## config.mk

```make
export PLATFORM = asap7
export DESIGN_NAME = data_mem_responder
export DESIGN_NICKNAME = d
export VERILOG_FILES = /design/src/rtl/data_mem_responder_pkg.sv /design/src/rtl/data_mem_responder_byte_ram.sv /design/src/rtl/data_mem_responder.sv
export SDC_FILE = /design/constraint.sdc
export NUM_CORES = 2
export LEC_CHECK = 0
export BUFFER_PORTS_ARGS = -buffer_cell BUFx4_ASAP7_75t_R
export CAP_MARGIN = 0
export CELL_PAD_IN_SITES_DETAIL_PLACEMENT = 1
export CELL_PAD_IN_SITES_GLOBAL_PLACEMENT = 2
export CORE_UTILIZATION = 46
export CORNER = BC
export DETAILED_ROUTE_END_ITERATION = 12
export PLACE_DENSITY_LB_ADDON = 0.1
export REMOVE_ABC_BUFFERS = 1
export SLEW_MARGIN = 20
export SYNTH_ARGS = -nofsm -noshare
export SYNTH_HDL_FRONTEND = slang
export SYNTH_SLANG_ARGS = --single-unit
```

## constraint.sdc

```tcl
# times in ps, capacitances in fF
create_clock -name clk -period 1360 [get_ports clk]
set_input_delay 68 -clock clk [delete_from_list [all_inputs] [get_ports clk]]
set_output_delay 68 -clock clk [all_outputs]
set_load 1 [all_outputs]
```

## src/rtl/data_mem_responder_pkg.sv

```systemverilog
// Shared types for the core: instruction-decode opcodes, memory access widths
// and the data-memory responder state encoding, plus width helper functions.
package data_mem_responder_pkg;

  typedef enum logic [6:0] {
    OPC_LOAD   = 7'b0000011,
    OPC_STORE  = 7'b0100011,
    OPC_OP_IMM = 7'b0010011,
    OPC_OP     = 7'b0110011,
    OPC_BRANCH = 7'b1100011,
    OPC_JAL    = 7'b1101111,
    OPC_JALR   = 7'b1100111,
    OPC_LUI    = 7'b0110111,
    OPC_AUIPC  = 7'b0010111
  } opcode_e;

  // funct3 of loads/stores
  typedef enum logic [2:0] {
    BITS8   = 3'b000,
    BITS16  = 3'b001,
    BITS32  = 3'b010,
    BITS8U  = 3'b100,
    BITS16U = 3'b101
  } mem_width_e;

  typedef enum logic [1:0] {
    IDLE     = 2'd0,
    TRANSFER = 2'd1,
    RESPOND  = 2'd2
  } mem_state_e;

  function automatic logic [2:0] width_bytes(input logic [2:0] w);
    case (w)
      BITS16, BITS16U: width_bytes = 3'd2;
      BITS32:          width_bytes = 3'd4;
      default:         width_bytes = 3'd1;
    endcase
  endfunction

  function automatic logic width_legal(input logic write, input logic [2:0] w);
    case (w)
      BITS8, BITS16, BITS32: width_legal = 1'b1;
      BITS8U, BITS16U:       width_legal = !write;
      default:               width_legal = 1'b0;
    endcase
  endfunction

  function automatic logic [31:0] load_extend(input logic [31:0] v, input logic [2:0] w);
    case (w)
      BITS8:   load_extend = {{24{v[7]}}, v[7:0]};
      BITS16:  load_extend = {{16{v[15]}}, v[15:0]};
      BITS8U:  load_extend = {24'd0, v[7:0]};
      BITS16U: load_extend = {16'd0, v[15:0]};
      default: load_extend = v;
    endcase
  endfunction

endpackage

```

## src/rtl/data_mem_responder_byte_ram.sv

```systemverilog
// Byte-wide data memory: single port, synchronous write, combinational read.
// Contents are intentionally not reset.
module byte_ram #(
  parameter int unsigned DEPTH_BYTES = 256,
  parameter int unsigned AW = $clog2(DEPTH_BYTES)
) (
  input  logic          clk,
  input  logic          we,
  input  logic [AW-1:0] addr,
  input  logic [7:0]    wdata,
  output logic [7:0]    rdata
);

  logic [7:0] mem [DEPTH_BYTES];

  always_ff @(posedge clk) begin
    if (we) mem[addr] <= wdata;
  end

  assign rdata = mem[addr];

endmodule

```

## src/rtl/data_mem_responder.sv

```systemverilog
// Data-memory responder: accepts one load/store, moves one byte per cycle
// through byte_ram, then holds the response until the initiator takes it.
//
// state    | meaning
// ---------+-----------------------------------------------------------------
// IDLE     | req_ready=1, waiting for a request
// TRANSFER | one byte per cycle; a rejected request spends a single cycle
//          | here with no memory activity so its response lands one cycle later
// RESPOND  | rsp_valid=1, rdata/err held until rsp_ready
module data_mem_responder
  import data_mem_responder_pkg::*;
#(
  parameter int unsigned DEPTH_BYTES = 256
) (
  input  logic        clk,
  input  logic        rst_n,
  input  logic        req_valid,
  output logic        req_ready,
  input  logic        req_write,
  input  logic [2:0]  req_width,
  input  logic [31:0] req_addr,
  input  logic [31:0] req_wdata,
  output logic        rsp_valid,
  input  logic        rsp_ready,
  output logic [31:0] rsp_rdata,
  output logic        rsp_err
);

  localparam int unsigned AW = $clog2(DEPTH_BYTES);

  mem_state_e    state_q, state_d;
  logic          write_q;
  logic [2:0]    width_q;
  logic [AW-1:0] addr_q;
  logic [31:0]   wdata_q;
  logic [1:0]    idx_q;
  logic          err_q;
  logic [31:0]   rdata_q;

  logic          accept;
  logic [2:0]    req_nb;
  logic [32:0]   req_last_addr;
  logic          req_err;
  logic [2:0]    cur_nb;
  logic          last_byte;
  logic          ram_we;
  logic [AW-1:0] ram_addr;
  logic [7:0]    ram_wdata;
  logic [7:0]    ram_rdata;
  logic [31:0]   assembled;

  assign accept = req_valid && req_ready;

  // request check uses the full 32-bit address so nothing wraps
  assign req_nb        = width_bytes(req_width);
  assign req_last_addr = {1'b0, req_addr} + 33'(req_nb) - 33'd1;
  assign req_err       = !width_legal(req_write, req_width)
                      || ((req_addr[1:0] & 2'(req_nb - 3'd1)) != 2'd0)
                      || (req_last_addr >= 33'(DEPTH_BYTES));

  assign cur_nb    = width_bytes(width_q);
  assign last_byte = ({1'b0, idx_q} == (cur_nb - 3'd1));

  assign ram_we    = (state_q == TRANSFER) && write_q && !err_q;
  assign ram_addr  = addr_q + AW'(idx_q);
  assign ram_wdata = wdata_q[8*idx_q +: 8];
  assign assembled = rdata_q | ({24'd0, ram_rdata} << {idx_q, 3'b000});

  byte_ram #(.DEPTH_BYTES(DEPTH_BYTES)) u_ram (
    .clk   (clk),
    .we    (ram_we),
    .addr  (ram_addr),
    .wdata (ram_wdata),
    .rdata (ram_rdata)
  );

  always_ff @(posedge clk or negedge rst_n) begin
    if (!rst_n) state_q <= IDLE;
    else        state_q <= state_d;
  end

  always_comb begin
    state_d = state_q;
    case (state_q)
      IDLE:     if (accept) state_d = TRANSFER;
      TRANSFER: if (err_q || last_byte) state_d = RESPOND;
      RESPOND:  if (rsp_ready) state_d = IDLE;
      default:  state_d = IDLE;
    endcase
  end

  always_comb begin
    req_ready = (state_q == IDLE);
    rsp_valid = (state_q == RESPOND);
    rsp_rdata = (state_q == RESPOND) ? rdata_q : 32'd0;
    rsp_err   = (state_q == RESPOND) && err_q;
  end

  always_ff @(posedge clk or negedge rst_n) begin
    if (!rst_n) begin
      write_q <= 1'b0;
      width_q <= 3'b000;
      addr_q  <= '0;
      wdata_q <= 32'd0;
      idx_q   <= 2'd0;
      err_q   <= 1'b0;
      rdata_q <= 32'd0;
    end else begin
      case (state_q)
        IDLE: begin
          if (accept) begin
            write_q <= req_write;
            width_q <= req_width;
            addr_q  <= req_addr[AW-1:0];
            wdata_q <= req_wdata;
            err_q   <= req_err;
            idx_q   <= 2'd0;
            rdata_q <= 32'd0;
          end
        end
        TRANSFER: begin
          if (!err_q) begin
            idx_q <= idx_q + 2'd1;
            if (!write_q) rdata_q <= last_byte ? load_extend(assembled, width_q) : assembled;
          end
        end
        default: ;
      endcase
    end
  end

endmodule
```

-- Yosys cells after proc, flatten, opt, wreduce, memory -nomap -nowiden
Memories as Yosys holds them, arrays and structs flattened.
Index checks and enable logic that the tools add are counted.
- output and inout port bits: 35
- word-level logic and storage cells: 78
- memories kept: 1
- flip-flop bits (word level): 81
- RAM bits: 2048
- add/sub/neg operators: 6
- muxes and demuxes: 19
- shifts and indexed selects: 2
- bitwise gates (word level): 2
- order comparisons: 1
- reductions and logical operators: 23
- equal/unequal tests: 16
- memory list (name ; depth ; width ; rd ports ; clocked after Yosys merged registers in ; write ports ; line ; RTL):
    u_ram.mem ; 256 ; 8 ; 1 ; 0 ; 1 ; data_mem_responder_byte_ram.sv:14 ; logic [7:0] mem [DEPTH_BYTES];
- operator list (kind ; count):
    $mux 32 ; 5
    $pmux 32 s4 ; 1
    $pmux 32 s2 ; 1
    $add 32x3->33 ; 1
    $ge 33x9->1 const B ; 1
    $sub 33x1->33 const B ; 1
    $or 32x32->32 ; 1
    $shiftx 32x6->8 ; 1
    $shl 8x5->32 ; 1
    $eq 3x3->1 const B ; 4
    $pmux 3 s2 ; 2
    $mux 2 ; 5
    $add 8x2->8 ; 1
    $eq 3x1->1 const B ; 2
    $eq 3x2->1 const B ; 2
    $logic_not 3->1 ; 2
    $ne 2x1->1 const B ; 3
    $pmux 2 s3 ; 1
    $reduce_and 3->1 ; 2
    $reduce_or 2->1 ; 3
    $logic_and 1x1->1 ; 4
    $ne 2x2->1 const B ; 2
    $pmux 2 s2 ; 1
    $reduce_and 4->1 ; 1
    other kinds (15) ; 21

-- Longest topological paths before layout
- word-level depth: 9
- gate-level depth with buffers: 22
- gate-level depth less buffers: 12

-- Cells and area by module
A second synthesis with hierarchy kept.
- cell total of the unflattened synthesis: 11714
- area, all modules: 1476.240 um2
- modules (own cells, without submodules) (module ; area an instance (um2) ; cells each ; times used):
    byte_ram ; 1379.910 ; 10960 ; 1
    data_mem_responder ; 96.330 ; 754 ; 1

-- Least setup slack after synthesis
OpenSTA, ideal clock, no wires.
- kind: register -> register
- start: register idx_q[0]
- end: memory u_ram.mem[120][4]
- buffers on the path: 11
- data required time: 1344.9 ps
- arrival time: 478.9 ps
- stages on the path, launching flop included: 19
- path slack: 866.1 ps
- cells stage by stage: DFFASRHQNx1 BUFx6f BUFx2 BUFx2 BUFx2 NOR2x1 FAx1 BUFx2 BUFx2 BUFx2 BUFx2 AND4x1 AND2x2 BUFx2 BUFx2 NAND2x1 BUFx2 NAND2x1 OA21x2
- longest elaborated chain between the ends: 1
- elaborated cells between the ends (all ways): 2
- those cells by class: add/sub: 1; shift: 1
- ends and longest elaborated chain (item ; line ; RTL):
    start: declaration ; data_mem_responder.sv:36 ; logic [1:0] idx_q;
    start signal: assignment ; data_mem_responder.sv:123 ; idx_q <= idx_q + 2'd1;
    $shiftx 32x6->8 / $add 8x2->8 (equally long branches) ; data_mem_responder.sv:66, data_mem_responder.sv:65 ;
    end: declaration ; data_mem_responder_byte_ram.sv:14 ;
Several ways; a longest one is shown, not always the timed one.

-- Worst setup path after layout
- start: register idx_q[1]
- end: register rdata_q[17]
- longest elaborated chain between the ends: 9
- elaborated cells between the ends (all ways): 10
- those cells by class: add/sub: 1; eq/ne: 1; shift: 1; mux: 5; bitwise: 1; memory: 1
- ends and longest elaborated chain (item ; line ; RTL):
    $add 8x2->8 ; data_mem_responder.sv:65 ; assign ram_addr = addr_q + AW'(idx_q);
    $mem_v2 256x8 ; -- ;
    $shl 8x5->32 ; data_mem_responder.sv:67 ; assign assembled = rdata_q | ({24'd0, ram_rdata} << {idx_q, 3'b000});
    $or 32x32->32 ; data_mem_responder.sv:67 ;
    $pmux 32 s4 ; data_mem_responder_pkg.sv:49 ; case (w)
    $mux 32 * (2 in series) ; data_mem_responder.sv:124 ; if (!write_q) rdata_q <= last_byte ? load_extend(assembled, width_q) : assembled;
    $mux 32 * ; data_mem_responder.sv:122 ; if (!err_q) begin
    $pmux 32 s2 * ; data_mem_responder.sv:109 ; case (state_q)
    end signal: assignment ; data_mem_responder.sv:124 ;
    end: declaration ; data_mem_responder.sv:38 ; logic [31:0] rdata_q;
Mark *: on every way between the ends. The rest lies on a longest branch, timed or not. The select of a mux whose other input is x is not followed.
A chain may end at the register's enable or synchronous reset.

==> summary.md <==
| Metric | Value |
|---|---|
| # diodes | 0 |
| TritonCTS clock tree | done |
| All-layer global routing usage | 14.5% |
| Die width | 59.0 µm |
| Hold_buf cts | 159 |
| Area Growth Syn to Fin | 3.16% |
| First-pass DRT Iterations | 6 |
| Max IR drop VDD | 2680 µV |
| Highest-count cells in the layout ignoring fill and taps | NAND2x1 (2484), OA21x2 (2258), DFFHQNx1 (2048), AO21x1 (802), AND2x2 (798) |
| M2 wire length | 18300 µm |
| Leak pwr | 1120 nW |
| Post-synth cell types | 48 |
| CP max stage delay | 124 ps |
| Share of cells above drive strength 1 | 40.5% |
| IO buf count | 106 |
| Post-synth top area share | 40.0% |
| RSZ-0062 raised after global routing | no |
| Via total after detailed routing | 105000 |
| Rel. slew slack | 12.0% |
| Max FO, Critical Path | 67 |
| Post-synthesis cell count | 11500 |
| Core ar. | 0.00323 mm² |
| Worst setup SP type | flop |
| Worst Max-Slew Pin Slew | 282 ps |
| WL final | 43800 µm |
| Kind of critical path | flop to flop |
| GP Congestion | 0.585 |
| Layout Skew | 16.2 ps |
| Critical-path cell list | INVx1 -> FAx1 -> BUFx3 -> INVx3 -> BUFx6f -> AO21x1 -> BUFx3 -> OA33x2 -> AND5x1 -> OR3x1 -> AOI211x1 -> OA21x2 -> OR4x2 -> OA211x2 |
| Type of the worst min-delay path | input pin to flop |
| Htree depth | 3 |
| Max Cap Viol | 0 |
| Fin crit period | 896 ps |
| Ys Warns | 1 |
| First-pass GRT wire length | 61500 µm |
| Worst path required time | 1457 ps |
| Worst hold slack | 16.2 ps |
| WL M4 | 3970 µm |
| Pwr dens | 5170 mW/mm² |
| Register area share after synthesis | 42.0% |
| Root Driver | BUFx16f |
| Placed Instances | 11400 |
| Die H | 59.0 µm |
| Ports | 107 |
| Reg2reg setup slack | 464 ps |
| Die ar. | 0.00348 mm² |
| Number of global-route vias before repair | 92300 |
| Max Slew Vio Count | 0 |
| Largest net degree at the start of global routing | 103 |
| Post-DP HPWL | 26700 µm |
| Max Buffers Root-to-Sink | 4 |
| Setup Fix Bufs, Post-CTS | 0 |
| Drt wl/cell | 3.74 µm |
| Via density | 8.99 |
| Post-route antenna net violation count | 0 |
| Dominant synthesized flop cell | DFFHQNx1 |
| Initial Util | 46.3% |
| Post-DP Area | 0.00146 mm² |
| Clock Latency Late Sink | 107 ps |
| Fin nets | 11100 |
| DR iter-0 viols | 2309 |
| Overflow after GRT | 0 |
| Synthesis-stage register bit count | 2129 |
| Final setup margin | 464 ps |
| # DRC | 0 |
| M3 routed WL | 21100 µm |
| Setup WS pre-CTS | 507 ps |
| CTS Buf Count | 118 |
| Fin. Hold Viols | 0 |
| Top post-synthesis cells by area | DFFHQNx1 (40%), OA21x2 (15%), NAND2x1 (15%), AO21x1 (4.8%), AND2x2 (4.7%) |
| Final instance area | 0.00154 mm² |
| Worst-path clk slew | 15 ps |
| Arrival time at the worst endpoint | 994 ps |
| Status | completed |
| Fmax | 1.12 GHz |
| Post-synthesis cell area | 0.00149 mm² |
| Cell with the largest stage delay on the worst path | FAx1 |
| Most common cell after layout, fill and taps aside | NAND2x1 |
| # clock sinks | 2129 |
| Syn avg cell area | 0.130 µm² |
| Final Setup Violations | 0 |
| Top cell by count, worst path | BUFx3 |
| Non-Filler Instances | 11700 |
| Util after Layout | 47.7% |
| FFs w/ async S/R, synth | 3.80% |
| Top cell type by total area after synthesis | DFFHQNx1 |
| Crit. End Element | flop |
| Rows | 210 |
| Fin crit share | 65.9% |
## cells in the mapped netlist, drive strengths merged (63+ instances only)
master / number
NAND2: 2486
OA21: 2258
DFFHQN: 2048
BUF: 1036
AO21: 813
AND2: 801
OA211: 454
INV: 430
OR3: 119
NOR2: 90
OR2: 90
OA22: 86
DFFASRHQN: 81
OR4: 78
OAI21: 74
AND3: 73
AND4: 66
OA33: 63
## cell type report
class	instances	area [µm²]
flip-flops and latches	2129	628
fillers	19900	1690
repair buffers	382	36.9
clock inverters	27	2.95
well taps	632	18.4
clock buffers	184	63.6
inverters	430	18.9
tie cells	81	3.54
multi-input cells	7863	769
## worst max-delay path, delay by kind of cell, from the launching register on
family | cells | cell delay (ps)
buffers and inverters | 5 | 234
AOI/OAI and AO/OA | 5 | 228
adders and majority gates | 1 | 124
and+or+nand+nor | 3 | 103
DFF | 1 | 99
## report_power, final
group,internal (mW),total [mW],switching [mW]
clock network,1.40,2.30,0.898
registers,2.41,2.47,0.0577
logic,1.13,3.19,2.06
total,4.95,7.96,3.01
## layer usage
layer  part of all wire [%]  vias up  track usage, %
M2                       42    62100            36.3
M7                        0        -               0
M6                        0        0               0
M5                      1.1        2            1.20
M3                       48     5411            29.6
M4                      9.1      317            3.33
M1                        -    37600               -
## worst paths after layout
check	cells past startpoint	to	from
min in group asynchronous	6	rdata_q[27]	rst_n
max in group asynchronous	6	rdata_q[7]	rst_n
max	14	rdata_q[17]	idx_q[1]
min reg2reg	2	u_ram.mem[216][0]	u_ram.mem[216][0]
max reg2reg	14	rdata_q[17]	idx_q[1]
min	5	wdata_q[21]	req_wdata[21]
## sequential cells by signal, indices dropped and copies added, names as in the netlist
| name | flops |
|---|---|
| write_q | 1 |
| idx_q | 2 |
| addr_q | 8 |
| err_q | 1 |
| rdata_q | 32 |
| width_q | 3 |
| u_ram.mem | 2048 |
| wdata_q | 32 |
| state_q | 2 |
## cells by family (layout without fill, tap and decap cells)
group	count (synthesis)	count (layout)	synth area share, %
AO/OA/AOI/OAI	3981	3981	28.2
AND/OR/NAND/NOR	3842	3842	22.8
flip-flops	2129	2129	42.0
buffers and inverters	1466	1023	6.52
XOR/XNOR	39	39	0.419
adder cells (fa/ha/maj)	1	1	0.0137
other	1	81	0.00293
## per-stage QoR
step	total power [mW]	setup TNS, ps
6_report	7.96	0
5_1_grt	8.12	0
4_1_cts	7.91	0
3_5_place_dp	5.65	0
3_3_place_gp	5.64	0
2_1_floorplan	5.33	-2103140
No activity file was read; power rests on OpenSTA's default activity.
